The PDK used here is ASAP7 with modified .lib files: the timing, capacitance and power values were changed, while the .lef, .gds and wire RC files are unchanged. All results below are for the modified .lib, and differ from what the original PDK gives.

**src/rtl/ecc_pkg.sv**
```systemverilog
// Shared definitions for the SECDED frame controller: widths, status and FSM encodings,
// and the code positions that carry data bits.
package ecc_pkg;

    localparam int CW_W   = 16;
    localparam int DATA_W = 11;
    localparam int SYN_W  = 5;

    typedef enum logic [1:0] {
        ST_CLEAN     = 2'b00,
        ST_CORRECTED = 2'b01,
        ST_UNCORR    = 2'b10
    } status_e;

    typedef enum logic [2:0] {
        S_IDLE  = 3'd0,
        S_CLEAR = 3'd1,
        S_SHIFT = 3'd2,
        S_WAIT  = 3'd3,
        S_HOLD  = 3'd4
    } state_e;

    // out_data[k] is taken from code position DATA_POS[k]
    localparam logic [3:0] DATA_POS [DATA_W] = '{
        4'd3, 4'd5, 4'd6, 4'd7, 4'd9, 4'd10, 4'd11, 4'd12, 4'd13, 4'd14, 4'd15
    };

endpackage

```
**src/rtl/ecc_correct.sv**
```systemverilog
// Combinational SECDED correction: applies the decoder syndrome {parity[3:0], check}
// to the original codeword and extracts the 11 data bits plus a status code.
module ecc_correct
    import ecc_pkg::*;
(
    input  logic [CW_W-1:0]   cw_i,
    input  logic [SYN_W-1:0]  syn_i,
    output logic [DATA_W-1:0] data_o,
    output logic [1:0]        status_o
);

    logic [CW_W-1:0] fixed_s;

    // A set check bit means a single error at position 'parity' (position 0 when parity is zero)
    always_comb begin
        fixed_s  = cw_i;
        status_o = ST_CLEAN;
        if (syn_i[0]) begin
            fixed_s[syn_i[4:1]] = ~cw_i[syn_i[4:1]];
            status_o            = ST_CORRECTED;
        end else if (syn_i[4:1] != 4'd0) begin
            status_o = ST_UNCORR;
        end else begin
            status_o = ST_CLEAN;
        end
        for (int k = 0; k < DATA_W; k++) begin
            data_o[k] = fixed_s[DATA_POS[k]];
        end
    end

endmodule

```
**src/rtl/ecc_frame_ctrl.sv**
```systemverilog
// Frame sequencer for the serial SECDED decoder: accept, clear, shift 16 bits LSB first,
// wait for the final syndrome, then hold the corrected result. Optional error counters
// are built when ECC_FRAME_CTRL_STATS_EN is defined.
module ecc_frame_ctrl
    import ecc_pkg::*;
#(
    parameter int CNT_W = 16
) (
    input  logic              clk,
    input  logic              rst_n,
    input  logic              cw_valid,
    output logic              cw_ready,
    input  logic [15:0]       cw_data,
    output logic              dec_clr,
    output logic              dec_en,
    output logic              dec_datain,
    input  logic [4:0]        dec_syndrome,
    output logic              out_valid,
    input  logic              out_ready,
    output logic [10:0]       out_data,
`ifdef ECC_FRAME_CTRL_STATS_EN
    output logic [CNT_W-1:0]  corr_cnt,
    output logic [CNT_W-1:0]  uncorr_cnt,
`endif
    output logic [1:0]        out_status
);

    state_e            state_q, state_d;
    logic [CW_W-1:0]   shreg_q, shreg_d;
    logic [CW_W-1:0]   cw_q, cw_d;
    logic [3:0]        cnt_q, cnt_d;
    logic [DATA_W-1:0] out_data_q, out_data_d;
    logic [1:0]        out_status_q, out_status_d;
    logic              cw_ready_q, dec_clr_q, dec_en_q, dec_datain_q, out_valid_q;
    logic [DATA_W-1:0] corr_data_s;
    logic [1:0]        corr_status_s;

    ecc_correct u_correct (
        .cw_i     (cw_q),
        .syn_i    (dec_syndrome),
        .data_o   (corr_data_s),
        .status_o (corr_status_s)
    );

    // Next-state logic; the result is latched on the WAIT -> HOLD transition
    always_comb begin
        state_d      = state_q;
        shreg_d      = shreg_q;
        cw_d         = cw_q;
        cnt_d        = cnt_q;
        out_data_d   = out_data_q;
        out_status_d = out_status_q;
        case (state_q)
            S_IDLE: begin
                if (cw_valid) begin
                    state_d = S_CLEAR;
                    shreg_d = cw_data;
                    cw_d    = cw_data;
                    cnt_d   = 4'd0;
                end else begin
                    state_d = S_IDLE;
                end
            end
            S_CLEAR: state_d = S_SHIFT;
            S_SHIFT: begin
                shreg_d = {1'b0, shreg_q[CW_W-1:1]};
                cnt_d   = cnt_q + 4'd1;
                if (cnt_q == 4'd15) begin
                    state_d = S_WAIT;
                end else begin
                    state_d = S_SHIFT;
                end
            end
            S_WAIT: begin
                state_d      = S_HOLD;
                out_data_d   = corr_data_s;
                out_status_d = corr_status_s;
            end
            S_HOLD: begin
                if (out_ready) begin
                    state_d = S_IDLE;
                end else begin
                    state_d = S_HOLD;
                end
            end
            default: state_d = S_IDLE;
        endcase
    end

    // State and output registers; outputs are decoded from the next state so they stay glitch-free
    always_ff @(posedge clk) begin
        if (!rst_n) begin
            state_q      <= S_IDLE;
            shreg_q      <= 16'h0000;
            cw_q         <= 16'h0000;
            cnt_q        <= 4'd0;
            out_data_q   <= 11'h000;
            out_status_q <= 2'b00;
            cw_ready_q   <= 1'b1;
            dec_clr_q    <= 1'b0;
            dec_en_q     <= 1'b0;
            dec_datain_q <= 1'b0;
            out_valid_q  <= 1'b0;
        end else begin
            state_q      <= state_d;
            shreg_q      <= shreg_d;
            cw_q         <= cw_d;
            cnt_q        <= cnt_d;
            out_data_q   <= out_data_d;
            out_status_q <= out_status_d;
            cw_ready_q   <= (state_d == S_IDLE);
            dec_clr_q    <= (state_d == S_CLEAR);
            dec_en_q     <= (state_d == S_SHIFT);
            dec_datain_q <= (state_d == S_SHIFT) ? shreg_d[0] : 1'b0;
            out_valid_q  <= (state_d == S_HOLD);
        end
    end

    assign cw_ready   = cw_ready_q;
    assign dec_clr    = dec_clr_q;
    assign dec_en     = dec_en_q;
    assign dec_datain = dec_datain_q;
    assign out_valid  = out_valid_q;
    assign out_data   = out_data_q;
    assign out_status = out_status_q;

`ifdef ECC_FRAME_CTRL_STATS_EN
    logic [CNT_W-1:0] corr_cnt_q, corr_cnt_d;
    logic [CNT_W-1:0] uncorr_cnt_q, uncorr_cnt_d;

    // Saturating counters bumped as the result enters HOLD
    always_comb begin
        corr_cnt_d   = corr_cnt_q;
        uncorr_cnt_d = uncorr_cnt_q;
        if (state_q == S_WAIT) begin
            if (corr_status_s == ST_CORRECTED && corr_cnt_q != {CNT_W{1'b1}}) begin
                corr_cnt_d = corr_cnt_q + {{(CNT_W-1){1'b0}}, 1'b1};
            end else if (corr_status_s == ST_UNCORR && uncorr_cnt_q != {CNT_W{1'b1}}) begin
                uncorr_cnt_d = uncorr_cnt_q + {{(CNT_W-1){1'b0}}, 1'b1};
            end else begin
                corr_cnt_d   = corr_cnt_q;
                uncorr_cnt_d = uncorr_cnt_q;
            end
        end else begin
            corr_cnt_d   = corr_cnt_q;
            uncorr_cnt_d = uncorr_cnt_q;
        end
    end

    // Counter registers, cleared only by reset
    always_ff @(posedge clk) begin
        if (!rst_n) begin
            corr_cnt_q   <= {CNT_W{1'b0}};
            uncorr_cnt_q <= {CNT_W{1'b0}};
        end else begin
            corr_cnt_q   <= corr_cnt_d;
            uncorr_cnt_q <= uncorr_cnt_d;
        end
    end

    assign corr_cnt   = corr_cnt_q;
    assign uncorr_cnt = uncorr_cnt_q;
`endif

endmodule

```
**config.mk**
```make
export PLATFORM = asap7
export DESIGN_NAME = ecc_frame_ctrl
export DESIGN_NICKNAME = d
export VERILOG_FILES = /design/src/rtl/ecc_pkg.sv /design/src/rtl/ecc_correct.sv /design/src/rtl/ecc_frame_ctrl.sv
export SDC_FILE = /design/constraint.sdc
export NUM_CORES = 1
export LEC_CHECK = 0
export BUFFER_PORTS_ARGS = -buffer_cell BUFx2_ASAP7_75t_R
export CORE_MARGIN = 2
export CORE_UTILIZATION = 50
export CORNER = TC
export DETAILED_ROUTE_END_ITERATION = 7
export PLACE_DENSITY = 0.72
export SYNTH_ARGS = -nofsm -noshare
export SYNTH_HDL_FRONTEND = slang
export SYNTH_SLANG_ARGS = --single-unit
export TC_NLDM_LIB_FILES = /design/modified/asap7sc7p5t_AO_RVT_TT_nldm_211120.lib /design/modified/asap7sc7p5t_INVBUF_RVT_TT_nldm_220122.lib /design/modified/asap7sc7p5t_OA_RVT_TT_nldm_211120.lib /design/modified/asap7sc7p5t_SIMPLE_RVT_TT_nldm_211120.lib /design/modified/asap7sc7p5t_SEQ_RVT_TT_nldm_220123.lib
export TNS_END_PERCENT = 100
```
**constraint.sdc**
```tcl
# times in ps, capacitances in fF
create_clock -name clk -period 370 [get_ports clk]
set_clock_uncertainty 10 [all_clocks]
set_input_delay 55.5 -clock clk [delete_from_list [all_inputs] [get_ports clk]]
set_output_delay 55.5 -clock clk [all_outputs]
set_load 5 [all_outputs]
```
**asap7_excerpts/config.mk**
```make
# Some lines of asap7/config.mk
# The design's config.mk overrides what is set with ?=.
export DONT_USE_CELLS          = *x1p*_ASAP7* *xp*_ASAP7*
export DONT_USE_CELLS          += SDF* ICG*
export IO_PLACER_H             ?= M4
export IO_PLACER_V             ?= M5
export MIN_ROUTING_LAYER       ?= M2
export MIN_CLK_ROUTING_LAYER   ?= M4
export MAX_ROUTING_LAYER       ?= M7
```
**asap7_excerpts/tech.lef**
```lef
# Some lines of asap7/lef/asap7_tech_1x_201209.lef
LAYER M2
  TYPE ROUTING ;
  DIRECTION HORIZONTAL ;
  WIDTH 0.018 ;
  PITCH 0.045 0.036 ;
END M2
LAYER M3
  TYPE ROUTING ;
  DIRECTION VERTICAL ;
  PITCH 0.036 ;
  WIDTH 0.018 ;
END M3
LAYER M4
  TYPE ROUTING ;
  DIRECTION HORIZONTAL ;
  PITCH 0.048 ;
  WIDTH 0.024 ;
END M4
LAYER M5
  TYPE ROUTING ;
  DIRECTION VERTICAL ;
  PITCH 0.048 ;
  WIDTH 0.024 ;
END M5
LAYER M6
  TYPE ROUTING ;
  DIRECTION HORIZONTAL ;
  PITCH 0.064 ;
  WIDTH 0.032 ;
END M6
LAYER M7
  TYPE ROUTING ;
  DIRECTION VERTICAL ;
  PITCH 0.064 ;
  WIDTH 0.032 ;
  TYPE ROUTING ;
  DIRECTION VERTICAL ;
END M7
# Some lines of asap7/lef/asap7sc7p5t_28_R_1x_220121a.lef
SITE asap7sc7p5t
  CLASS CORE ;
  SIZE 0.054 BY 0.270 ;
END asap7sc7p5t
```
**asap7_excerpts/setRC.tcl**
```tcl
# Some lines of asap7/setRC.tcl
# kohm/um and fF/um, for estimates until the routed wires are extracted.
set_layer_rc -layer M2 -resistance 4.62311E-02 -capacitance 1.84542E-01
set_layer_rc -layer M3 -resistance 3.63251E-02 -capacitance 1.53955E-01
set_layer_rc -layer M4 -resistance 2.03083E-02 -capacitance 1.89434E-01
set_layer_rc -layer M5 -resistance 1.93005E-02 -capacitance 1.71593E-01
set_layer_rc -layer M6 -resistance 1.18619E-02 -capacitance 1.76146E-01
set_layer_rc -layer M7 -resistance 1.25311E-02 -capacitance 1.47030E-01
set_wire_rc -signal -resistance 3.23151E-02 -capacitance 1.73323E-01
set_wire_rc -clock -resistance 5.13971E-02 -capacitance 1.44549E-01
```
**asap7_excerpts/modified/cells.lib**
```liberty
/* Modified .lib (not the original ASAP7 values) */
/* Excerpt of the modified library that the flow read. It holds, for a selection of cell families,
   the type with the most instances after synthesis. It also covers part of the worst setup path
   after synthesis. Delay tables are given for some arcs of that path, cut to the rows and columns
   near its slews and loads. Where several tables fit an arc's edges, the slowest sets its delay;
   tables that set no delay on this path are left out. Further tables are examples, with their first
   few index points only. All files have the units and conditions of the first. Other cells,
   attributes and tables are omitted. */
/* /design/modified/asap7sc7p5t_AO_RVT_TT_nldm_211120.lib (modified) */
library (asap7sc7p5t_AO_RVT_TT_nldm_211120) {
  delay_model : table_lookup;
  capacitive_load_unit (1,ff);
  leakage_power_unit : "1pW";
  time_unit : "1ps";
  voltage_unit : "1V";
  input_threshold_pct_fall : 50;
  input_threshold_pct_rise : 50;
  nom_voltage : 0.7;
  output_threshold_pct_fall : 50;
  output_threshold_pct_rise : 50;
  slew_lower_threshold_pct_fall : 10;
  slew_lower_threshold_pct_rise : 10;
  slew_upper_threshold_pct_fall : 90;
  slew_upper_threshold_pct_rise : 90;
  lu_table_template (delay_template_7x7_x1) {
    variable_1 : input_net_transition;
    variable_2 : total_output_net_capacitance;
  }
  cell (AO21x1_ASAP7_75t_R) {
    area : 0.08748;
    leakage_power () {
      value : 245.093;
    }
    pin (Y) {
      direction : output;
      function : "(A1 * A2) + (B)";
      max_capacitance : 46.08;
      timing () {
        related_pin : "A1";
        timing_sense : positive_unate;
        timing_type : combinational;
        cell_rise (delay_template_7x7_x1) {
          index_1 ("5, 10");
          index_2 ("0.72, 1.44");
          values ( \
            "12.9579, 15.5013", \
            "13.819, 16.361" \
          );
        }
      }
    }
    pin (A1) {
      direction : input;
      capacitance : 0.400338;
    }
    pin (A2) {
      direction : input;
      capacitance : 0.410414;
    }
    pin (B) {
      direction : input;
      capacitance : 0.410931;
    }
  }
}
/* /design/modified/asap7sc7p5t_INVBUF_RVT_TT_nldm_220122.lib (modified) */
library (asap7sc7p5t_INVBUF_RVT_TT_nldm_211120) {
  lu_table_template (delay_template_7x7_x1) {
    variable_1 : input_net_transition;
    variable_2 : total_output_net_capacitance;
  }
  cell (BUFx2_ASAP7_75t_R) {
    area : 0.0729;
    leakage_power () {
      value : 256.481;
    }
    pin (Y) {
      direction : output;
      function : "A";
      max_capacitance : 92.16;
    }
    pin (A) {
      direction : input;
      capacitance : 0.406052;
    }
  }
  cell (BUFx3_ASAP7_75t_R) {
    area : 0.08748;
    pin (Y) {
      direction : output;
      function : "A";
      max_capacitance : 92.16;
      timing () {
        related_pin : "A";
        timing_sense : positive_unate;
        timing_type : combinational;
        cell_rise (delay_template_7x7_x1) {
          index_1 ("5, 10");
          index_2 ("1.44, 2.88, 5.76");
          values ( \
            "10.5818, 12.2427, 15.1554", \
            "11.8045, 13.4571, 16.368" \
          );
        }
      }
    }
    pin (A) {
      direction : input;
      capacitance : 0.478488;
    }
  }
  cell (INVx1_ASAP7_75t_R) {
    area : 0.04374;
    leakage_power () {
      value : 93.6206;
    }
    pin (Y) {
      direction : output;
      function : "!A";
      max_capacitance : 46.08;
      timing () {
        related_pin : "A";
        timing_sense : negative_unate;
        timing_type : combinational;
        cell_rise (delay_template_7x7_x1) {
          index_1 ("5, 10, 20");
          index_2 ("0.72, 1.44, 2.88");
          values ( \
            "4.55872, 6.49523, 10.2798", \
            "5.74158, 7.66649, 11.4265", \
            "7.65151, 10.0773, 13.9686" \
          );
        }
      }
    }
    pin (A) {
      direction : input;
      capacitance : 0.607529;
    }
  }
}
/* /design/modified/asap7sc7p5t_OA_RVT_TT_nldm_211120.lib (modified) */
library (asap7sc7p5t_OA_RVT_TT_nldm_211120) {
  lu_table_template (delay_template_7x7_x1) {
    variable_1 : input_net_transition;
    variable_2 : total_output_net_capacitance;
  }
  power_lut_template (power_template_7x7_x1) {
    variable_1 : input_transition_time;
    variable_2 : total_output_net_capacitance;
  }
  cell (OA211x2_ASAP7_75t_R) {
    area : 0.11664;
    leakage_power () {
      value : 269.358;
    }
    pin (Y) {
      direction : output;
      function : "(A1 * B * C) + (A2 * B * C)";
      max_capacitance : 92.16;
      timing () {
        related_pin : "B";
        timing_sense : positive_unate;
        timing_type : combinational;
        when : "(A1 * !A2 * C)";
        cell_rise (delay_template_7x7_x1) {
          index_1 ("5, 10");
          index_2 ("1.44, 2.88, 5.76");
          values ( \
            "31.1829, 35.9926, 44.0182", \
            "32.6651, 37.4699, 45.4998" \
          );
        }
      }
      internal_power () {
        related_pin : "C";
        when : "(!A1 * A2 * B)";
        rise_power (power_template_7x7_x1) {
          index_1 ("5, 10, 20");
          index_2 ("1.44, 2.88");
          values ( \
            "0.0985235, 0.10176", \
            "0.0974916, 0.100801", \
            "0.0967567, 0.099812" \
          );
        }
      }
    }
    pin (A1) {
      direction : input;
      capacitance : 0.390474;
    }
    pin (A2) {
      direction : input;
      capacitance : 0.413526;
    }
    pin (B) {
      direction : input;
      capacitance : 0.31505;
    }
    pin (C) {
      direction : input;
      capacitance : 0.323563;
    }
  }
  cell (OA21x2_ASAP7_75t_R) {
    area : 0.10206;
    pin (Y) {
      direction : output;
      function : "(A1 * B) + (A2 * B)";
      max_capacitance : 92.16;
      timing () {
        related_pin : "B";
        timing_sense : positive_unate;
        timing_type : combinational;
        when : "(A1 * !A2)";
        cell_rise (delay_template_7x7_x1) {
          index_1 ("5, 10, 20, 40");
          index_2 ("1.44, 2.88");
          values ( \
            "25.2796, 29.5458", \
            "26.6146, 30.8787", \
            "29.2696, 33.5269", \
            "33.9824, 38.2915" \
          );
        }
      }
    }
    pin (A1) {
      direction : input;
      capacitance : 0.443747;
    }
    pin (A2) {
      direction : input;
      capacitance : 0.467913;
    }
    pin (B) {
      direction : input;
      capacitance : 0.458123;
    }
  }
}
/* /design/modified/asap7sc7p5t_SIMPLE_RVT_TT_nldm_211120.lib (modified) */
library (asap7sc7p5t_SIMPLE_RVT_TT_nldm_211120) {
  lu_table_template (delay_template_7x7_x1) {
    variable_1 : input_net_transition;
    variable_2 : total_output_net_capacitance;
  }
  power_lut_template (power_template_7x7_x1) {
    variable_1 : input_transition_time;
    variable_2 : total_output_net_capacitance;
  }
  cell (AND2x2_ASAP7_75t_R) {
    area : 0.08748;
    leakage_power () {
      value : 410.414;
    }
    pin (Y) {
      direction : output;
      function : "(A * B)";
      max_capacitance : 92.16;
      internal_power () {
        related_pin : "B";
        rise_power (power_template_7x7_x1) {
          index_1 ("5, 10");
          index_2 ("1.44, 2.88");
          values ( \
            "0.0857975, 0.0896818", \
            "0.0841404, 0.0879819" \
          );
        }
      }
    }
    pin (A) {
      direction : input;
      capacitance : 0.381828;
    }
    pin (B) {
      direction : input;
      capacitance : 0.415794;
    }
  }
  cell (AND3x1_ASAP7_75t_R) {
    area : 0.08748;
    pin (Y) {
      direction : output;
      function : "(A * B * C)";
      max_capacitance : 46.08;
      timing () {
        related_pin : "C";
        timing_sense : positive_unate;
        timing_type : combinational;
        cell_rise (delay_template_7x7_x1) {
          index_1 ("10, 20, 40");
          index_2 ("0.72, 1.44, 2.88");
          values ( \
            "27.4414, 31.6702, 38.9712", \
            "29.4205, 33.6382, 40.9216", \
            "32.6996, 37.0208, 44.4136" \
          );
        }
      }
    }
    pin (A) {
      direction : input;
      capacitance : 0.465906;
    }
    pin (B) {
      direction : input;
      capacitance : 0.436882;
    }
    pin (C) {
      direction : input;
      capacitance : 0.436309;
    }
  }
  cell (NAND2x1_ASAP7_75t_R) {
    area : 0.08748;
    leakage_power () {
      value : 248.161;
    }
    pin (Y) {
      direction : output;
      function : "(!A) + (!B)";
      max_capacitance : 46.08;
      timing () {
        related_pin : "A";
        timing_sense : negative_unate;
        timing_type : combinational;
        cell_rise (delay_template_7x7_x1) {
          index_1 ("5, 10");
          index_2 ("0.72, 1.44, 2.88");
          values ( \
            "7.99037, 10.2728, 14.7246", \
            "9.31123, 11.6686, 16.1055" \
          );
        }
      }
    }
    pin (A) {
      direction : input;
      capacitance : 0.970379;
    }
    pin (B) {
      direction : input;
      capacitance : 0.970524;
    }
  }
  cell (NOR2x1_ASAP7_75t_R) {
    area : 0.08748;
    leakage_power () {
      value : 116.529;
    }
    pin (Y) {
      direction : output;
      function : "(!A * !B)";
      max_capacitance : 46.08;
      timing () {
        related_pin : "A";
        timing_sense : negative_unate;
        timing_type : combinational;
        cell_rise (delay_template_7x7_x1) {
          index_1 ("5, 10");
          index_2 ("0.72, 1.44, 2.88");
          values ( \
            "8.45149, 11.0064, 16.0395", \
            "9.82071, 12.3957, 17.455" \
          );
        }
      }
    }
    pin (A) {
      direction : input;
      capacitance : 1.05143;
    }
    pin (B) {
      direction : input;
      capacitance : 1.06804;
    }
  }
  cell (OR3x1_ASAP7_75t_R) {
    area : 0.08748;
    leakage_power () {
      value : 221.282;
    }
    pin (Y) {
      direction : output;
      function : "(A) + (B) + (C)";
      max_capacitance : 46.08;
      timing () {
        related_pin : "C";
        timing_sense : positive_unate;
        timing_type : combinational;
        cell_rise (delay_template_7x7_x1) {
          index_1 ("20, 40, 80");
          index_2 ("0.72, 1.44, 2.88");
          values ( \
            "16.4718, 19.1386, 24.1897", \
            "20.3347, 23.0368, 28.1251", \
            "25.5248, 28.2622, 33.2578" \
          );
        }
      }
    }
    pin (A) {
      direction : input;
      capacitance : 0.431802;
    }
    pin (B) {
      direction : input;
      capacitance : 0.403735;
    }
    pin (C) {
      direction : input;
      capacitance : 0.403944;
    }
  }
  cell (XOR2x2_ASAP7_75t_R) {
    area : 0.16038;
    leakage_power () {
      value : 368.514;
    }
    pin (Y) {
      direction : output;
      function : "(A * !B) + (!A * B)";
      max_capacitance : 92.16;
      timing () {
        related_pin : "A";
        timing_sense : positive_unate;
        timing_type : combinational;
        when : "!B";
        cell_rise (delay_template_7x7_x1) {
          index_1 ("5, 10");
          index_2 ("1.44, 2.88");
          values ( \
            "23.0693, 26.9818", \
            "24.2774, 28.1872" \
          );
        }
      }
    }
    pin (A) {
      direction : input;
      capacitance : 0.856378;
    }
    pin (B) {
      direction : input;
      capacitance : 0.903989;
    }
  }
}
/* /design/modified/asap7sc7p5t_SEQ_RVT_TT_nldm_220123.lib (modified) */
library (asap7sc7p5t_SEQ_RVT_TT_nldm_220123) {
  lu_table_template (delay_template_7x7) {
    variable_1 : input_net_transition;
    variable_2 : total_output_net_capacitance;
  }
  power_lut_template (passive_power_template_7x1) {
    variable_1 : input_transition_time;
  }
  cell (DFFHQNx1_ASAP7_75t_R) {
    area : 0.2916;
    leakage_power () {
      value : 615.695;
    }
    pin (QN) {
      direction : output;
      function : "IQN";
      max_capacitance : 46.08;
      timing () {
        related_pin : "CLK";
        timing_sense : non_unate;
        timing_type : rising_edge;
        cell_rise (delay_template_7x7) {
          index_1 ("5, 10, 20");
          index_2 ("0.72, 1.44");
          values ( \
            "33.7576, 37.2661", \
            "35.0001, 38.5126", \
            "37.3461, 40.8596" \
          );
        }
      }
    }
    pin (CLK) {
      direction : input;
      capacitance : 0.398778;
      internal_power () {
        when : "(!D * !QN)";
        fall_power (passive_power_template_7x1) {
          index_1 ("5, 10");
          values ( \
            "0.401686, 0.399284" \
          );
        }
      }
    }
    pin (D) {
      direction : input;
      capacitance : 0.46941;
    }
    ff (IQN,IQNN) {
      clocked_on : "CLK";
      next_state : "!D";
    }
  }
}
```
# results with the modified .lib
### Yosys cells after proc, flatten, opt, wreduce, memory -nomap -nowiden

Cells that the tools add are included.

* flip-flop bits (word level): 57
* input port bits: 25
* output and inout bits: 18

* $add $sub $neg: 1
* magnitude comparators: 2
* eq/ne operators: 9
* mux-type cells: 16
* bitwise operators: 1
* reduce and logical (&&, ||, !) cells: 8

Operators with widths (number)
* two-way mux 16 bit: 2
* case mux 16 bit (2 select lines): 1
* bitwise mux 16 bit: 1
* case mux 3 bit (5 select lines): 1
* == test 3 x 2 -> 1 bit, second input constant: 3
* case mux 4 bit (2 select lines): 1
* == test 3 x 1 -> 1 bit, second input constant: 2
* == test 3 bit, second input constant: 2
* logical NOT 3 bit: 2
* AND reduction 2 bit: 3
* < comparator 4 x 5 -> 1 bit, second input constant: 1
* adder 4 x 1 -> 4 bit, second input constant: 1
* binary-select mux 1 bit (select 4 bit): 1
* demux 1 bit (select 4 bit): 1
* == test 4 bit, second input constant: 1
* greater-or-equal comparator 4 x 1 -> 1 bit, second input constant: 1
* two-way mux 1 bit: 4
* two-way mux 2 bit: 2
* two-way mux 4 bit: 1
* nonzero test 4 bit: 1
* two-way mux 3 bit: 1
* inequality test 2 bit, second input constant: 1
* nonzero test 2 bit: 1
* logical AND 1 bit: 1
* NOT 1 bit: 1

### Depth between registers and ports, before layout

* depth after elaboration: 6
* mapped depth: 8

### Hierarchy

From an unflattened synthesis, not the netlist that was laid out.

* cells, all modules: 375
* area total of the unflattened synthesis: 45.140 sq um

Modules (own cells, without submodules)
* ecc_frame_ctrl: times used 1, cells an instance 286, area an instance 36.844 sq um, seq. area each 16.330 sq um
* ecc_correct: times used 1, cells an instance 89, area an instance 8.296 sq um, seq. area each 0.000 sq um

### Worst setup path before layout

OpenSTA, ideal clock, no wires.

* path kind: input-to-reg
* from: in dec_syndrome[3]
* to: reg out_data_q[10] (netlist: out_data[10])
* data arrival time: 208.6 ps
* data required time: 346.3 ps
* slack: 137.6 ps
* stages on the path: 6
* path buffers: 1
* cells stage by stage: BUFx3 > AND3x1 > AND3x1 > OR3x1 > OA211x2 > OA21x2

* longest elaborated chain between the ends: 6

Ends and longest elaborated chain
* start: declaration: line ecc_frame_ctrl.sv:17 `input logic [4:0] dec_syndrome,`
* < comparator 4 x 5 -> 1 bit (implied by the code) or greater-or-equal comparator 4 x 1 -> 1 bit (tied branches): line ecc_correct.sv:19 `fixed_s[syn_i[4:1]] = ~cw_i[syn_i[4:1]];`
* logical AND 1 bit (implied by the code): line ecc_correct.sv:19
* two-way mux 1 bit (implied by the code): line ecc_correct.sv:19
* demux 1 bit (select 4 bit): line ecc_correct.sv:19
* bitwise mux 16 bit (*): line ecc_correct.sv:19
* two-way mux 16 bit (*): line ecc_correct.sv:18 `if (syn_i[0]) begin`
* end signal: assignment: line ecc_frame_ctrl.sv:109 `out_data_q <= out_data_d;`
* end: declaration: line ecc_frame_ctrl.sv:32 `logic [DATA_W-1:0] out_data_q, out_data_d;`

Mark *: on every way between the ends. The rest lies on a longest branch, timed or not. The select of a mux whose other input is x is not followed.
A chain may end at the register's enable or synchronous reset.

### Worst setup path after layout

* from: reg state_q[1]
* to: reg shreg_q[15]

* longest elaborated chain between the ends: 3

Ends and longest elaborated chain
* start: declaration: line ecc_frame_ctrl.sv:28 `state_e state_q, state_d;`
* start signal: assignment: line ecc_frame_ctrl.sv:105 `state_q <= state_d;`
* == test 3 x 2 -> 1 bit or logical NOT 3 bit (tied branches): line ecc_frame_ctrl.sv:53 `case (state_q)`
* nonzero test 2 bit (no line) or inequality test 2 bit (tied branches)
* AND reduction 2 bit (no line)
* end signal: assignment: line ecc_frame_ctrl.sv:106 `shreg_q <= shreg_d;`
* end: declaration: line ecc_frame_ctrl.sv:29 `logic [CW_W-1:0] shreg_q, shreg_d;`

Several ways; a longest one is shown, not always the timed one.

### Use of the excerpt's cells after synthesis

Instances and area
* INVx1: number 57, area of all instances 2.493 sq um
* DFFHQNx1: number 56, area of all instances 16.330 sq um
* BUFx2: number 45, area of all instances 3.280 sq um
* AND2x2: number 38, area of all instances 3.324 sq um
* AO21x1: number 33, area of all instances 2.887 sq um
* OA211x2: number 29, area of all instances 3.383 sq um
* NAND2x1: number 15, area of all instances 1.312 sq um
* OR3x1: number 13, area of all instances 1.137 sq um
* AND3x1: number 12, area of all instances 1.050 sq um
* BUFx3: number 10, area of all instances 0.875 sq um
* OA21x2: number 9, area of all instances 0.919 sq um
* NOR2x1: number 6, area of all instances 0.525 sq um
* XOR2x2: number 1, area of all instances 0.160 sq um
* other types (16): number 53, area of all instances 6.867 sq um
* total: number 377, area of all instances 44.542 sq um

### Cell delays on the worst setup path before layout

OpenSTA, ideal clock, no wires.

* path kind: input-to-reg
* arrival at the input port: 55.5 ps

Arc by arc
* BUFx3: timing arc A to Y, transitions rise to rise, input transition 0.0 ps, fanout 9, load capacitance 4.53 fF, cell delay 12.7 ps, arrival at the output 68.2 ps
* AND3x1: timing arc C to Y, transitions rise to rise, input transition 12.1 ps, fanout 6, load capacitance 2.51 fF, cell delay 37.5 ps, arrival at the output 105.7 ps
* AND3x1: timing arc C to Y, transitions rise to rise, input transition 31.3 ps, fanout 2, load capacitance 1.39 fF, cell delay 35.3 ps, arrival at the output 141.0 ps
* OR3x1: timing arc C to Y, transitions rise to rise, input transition 21.2 ps, fanout 1, load capacitance 0.32 fF, cell delay 15.2 ps, arrival at the output 156.2 ps
* OA211x2: timing arc B to Y, transitions rise to rise, input transition 5.8 ps, fanout 1, load capacitance 0.46 fF, cell delay 28.1 ps, arrival at the output 184.3 ps
* OA21x2: timing arc B to Y, transitions rise to rise, input transition 12.1 ps, fanout 1, load capacitance 0.47 fF, cell delay 24.3 ps, arrival at the output 208.6 ps

* data arrival time: 208.6 ps
* data required time: 346.3 ps
* slack: 137.6 ps

# results with the modified .lib
==> qor.yml <==
status: "finished clean"
dr_wl_m4_um: 71
dp_hpwl_um: 581
worstPathMaxFanout: 24
htreeDepth: 2
slew_headroom: 0.450
worstPathCellList: "AND2x2, AND3x2, NOR2x1, AND2x2, OA21x2"
placed_area_um2: 45.5
clock_latency_ps: 38
finalHoldViolCount: 0
path_buf_inv: 0
crit_family: "simple AND/OR/NAND/NOR gates"
drive_above_1_share: 0.391
p_leak_nw: 91.1
synthCells: 377
worst_slew_pin_slew_ps: 176
grt-busiest-layer: "M2"
cts_made_buffers: 5
hold_slack_ps: 40.6
n_antenna_cell: 0
rr_worst_depth: 5
worst-setup-path-type: "register to register"
hold_class: "primary input to register"
vias: 2889
place_congestion: 0.546
final_cell_area_um2: 46.1
synth_area_leaders: "DFFHQNx1, OA211x2, AND2x2"
rr_endpoint: "shreg_q[15]"
synth_area_um2: 44.5
syn-mean-instance-area_um2: 0.118
drtAntennaViolNets: 0
clockRootBuffer: "BUFx2"
clk_pin_slew_ps: 32
cts_tree: "done"
drtIter0Drc: 107
yosysWarnings: 1
reg2reg_from: "state_q[1]"
use_m2: 0.127
wl_m2_um: 346
die_x_um: 13.4
synth_nets: 402
io_buffers: 42
dr_wl_m3_um: 335
use_m4: 0.0200
grt_pass1_vias: 2667
die_area_um2: 181
arrival_ps: 309
avgRoutedWirePerCell_um: 1.77
rsz0062_at_grt: "false"
ys_seq_elements: 56
yosysUniqueCellTypes: 29
ir_drop_uv: 2050
min_period_ps: 279
firstDrtPassIters: 4
grt-ovfl-total: 0
worstHoldEndpoint: "cw_q[1]"
post-route-util: 0.538
setup_viol: 0
yosys.area.top_type_share: 0.367
max_clock_freq_mhz: 3580
whs_path_depth: 2
core_um2: 85.8
nets: 397
reg2reg_slack_ps: 91
start_util: 0.519
holdCritStartpoint: "cw_data[1]"
cp_slowest_cell: "AND3x2"
yosysTopAreaCell: "DFFHQNx1"
m3_usage: 0.0912
finalCritPeriodShare: 0.755
io-pin-count: 43
pwr_density_cell_mw_per_mm2: 5990
routed_wl_um: 782
max_cap_viol_count: 0
total_power_mw: 0.276
start_kind: "register"
drc: 0
std_cell_rows: 34
clockBufferDepth: 2
slew_violations: 0
crit_path_end_kind: "register"
grtUsageTotal: 0.0520
post_cts_resized: 0
n_fill_cell: 483
cts.sink_count: 56
cp.required_ps: 399
crit_path_frequent_cell: "AND2x2"
cp_slowest_stage_delay_ps: 63
viasPerCell: 6.55
area_delta_synth_final_pct: 3.50
synth-seq-area-share: 0.367
grt_start_max_net_pins: 57
postCtsSetupBuffers: 0
tns_ps: 0
dieHeight_um: 13.4
multiInputGateArea_um2: 21.4
final-seq-area_um2: 16.3
cts_hold_buf: 0
grt_pass1_wl_um: 1260
==> flip-flops by register name (all words and copies together), names as in the netlist <==
signal	cells
dec_datain	1
out_status	2
shreg_q	16
dec_clr	1
dec_en	1
cw_q	16
cnt_q	4
cw_ready	1
out_data	11
state_q	3
==> metal layers <==
metal / share of wire / vias to the layer above
M3: 0.43 / 129
M1: - / 1220
M4: 0.091 / 25
M6: 0 / 0
M2: 0.44 / 1515
M5: 0.037 / 0
M7: 0 / -
==> placed cells by master (no fill, tap or decap) <==
| master | n |
|---|---|
| AO22x1 | 17 |
| INVx2 | 2 |
| BUFx3 | 2 |
| AOI21x1 | 2 |
| NAND2x1 | 15 |
| INVx1 | 57 |
| BUFx4f | 1 |
| AO221x2 | 1 |
| AO21x1 | 33 |
| AND2x2 | 38 |
| XOR2x2 | 1 |
| DFFHQNx1 | 56 |
| OA211x2 | 29 |
| AND5x1 | 4 |
| OA31x2 | 2 |
| AO221x1 | 1 |
| INVx5 | 1 |
| OA21x2 | 9 |
| OR4x1 | 2 |
| OR2x2 | 7 |
| OAI21x1 | 7 |
| OR3x1 | 13 |
| AOI22x1 | 1 |
| AND3x1 | 12 |
| BUFx2 | 47 |
| NOR2x1 | 6 |
| AO33x2 | 2 |
| AND3x2 | 1 |
| AO32x1 | 1 |
| AO211x2 | 3 |
==> Yosys cell counts <==
| library cell | n |
|---|---|
| AND2x2 | 38 |
| AND3x1 | 12 |
| AND3x2 | 1 |
| AND5x1 | 4 |
| AO211x2 | 3 |
| AO21x1 | 33 |
| AO221x1 | 1 |
| AO221x2 | 1 |
| AO22x1 | 17 |
| AO32x1 | 1 |
| AO33x2 | 2 |
| AOI21x1 | 2 |
| AOI22x1 | 1 |
| BUFx2 | 45 |
| BUFx3 | 10 |
| BUFx6f | 1 |
| DFFHQNx1 | 56 |
| INVx1 | 57 |
| INVx2 | 1 |
| NAND2x1 | 15 |
| NOR2x1 | 6 |
| OA211x2 | 29 |
| OA21x2 | 9 |
| OA31x2 | 2 |
| OAI21x1 | 7 |
| OR2x2 | 7 |
| OR3x1 | 13 |
| OR4x1 | 2 |
| XOR2x2 | 1 |
==> area by class of cell <==
cell class	instances	area share
repair buffers	44	0.0702
clock inverters	2	0.00348
inverters	58	0.0553
multi-input cells	207	0.463
well taps	68	0.0430
flip-flops and latches	56	0.354
clock buffers	6	0.0104
==> metrics by stage <==
stage | instances | setup slack (ps)
floorplan | 377 | 138
global placement | 433 | 96.2
detailed placement | 433 | 93.2
CTS | 441 | 90.2
global route | 441 | 76.7
finish | 441 | 90.7
==> power breakdown <==
part	leakage [nW]	switching (mW)	internal, mW
Sequential	33.5	0.00728	0.137
Clock	1.23	0.0507	0.0185
Combinational	56.4	0.0366	0.0255
==> logic make-up after synthesis <==
group / synth area share
flip-flops: 0.367
buffers and inverters: 0.154
AO/OA/AOI/OAI: 0.280
XOR/XNOR: 0.00360
AND/OR/NAND/NOR: 0.196
==> worst max-delay path by stage <==
stage	from	endpoint	slack, ps	cells after the start
after floorplan	dec_syndrome[3]	out_data[10]	138	6
final	state_q[1]	shreg_q[15]	91	5
after detailed placement	state_q[1]	shreg_q[15]	93	5
after global routing	state_q[1]	shreg_q[15]	77	5
after global placement	state_q[1]	shreg_q[15]	96	5
after CTS	state_q[1]	shreg_q[15]	90	5
No activity file was read; power rests on OpenSTA's default activity.
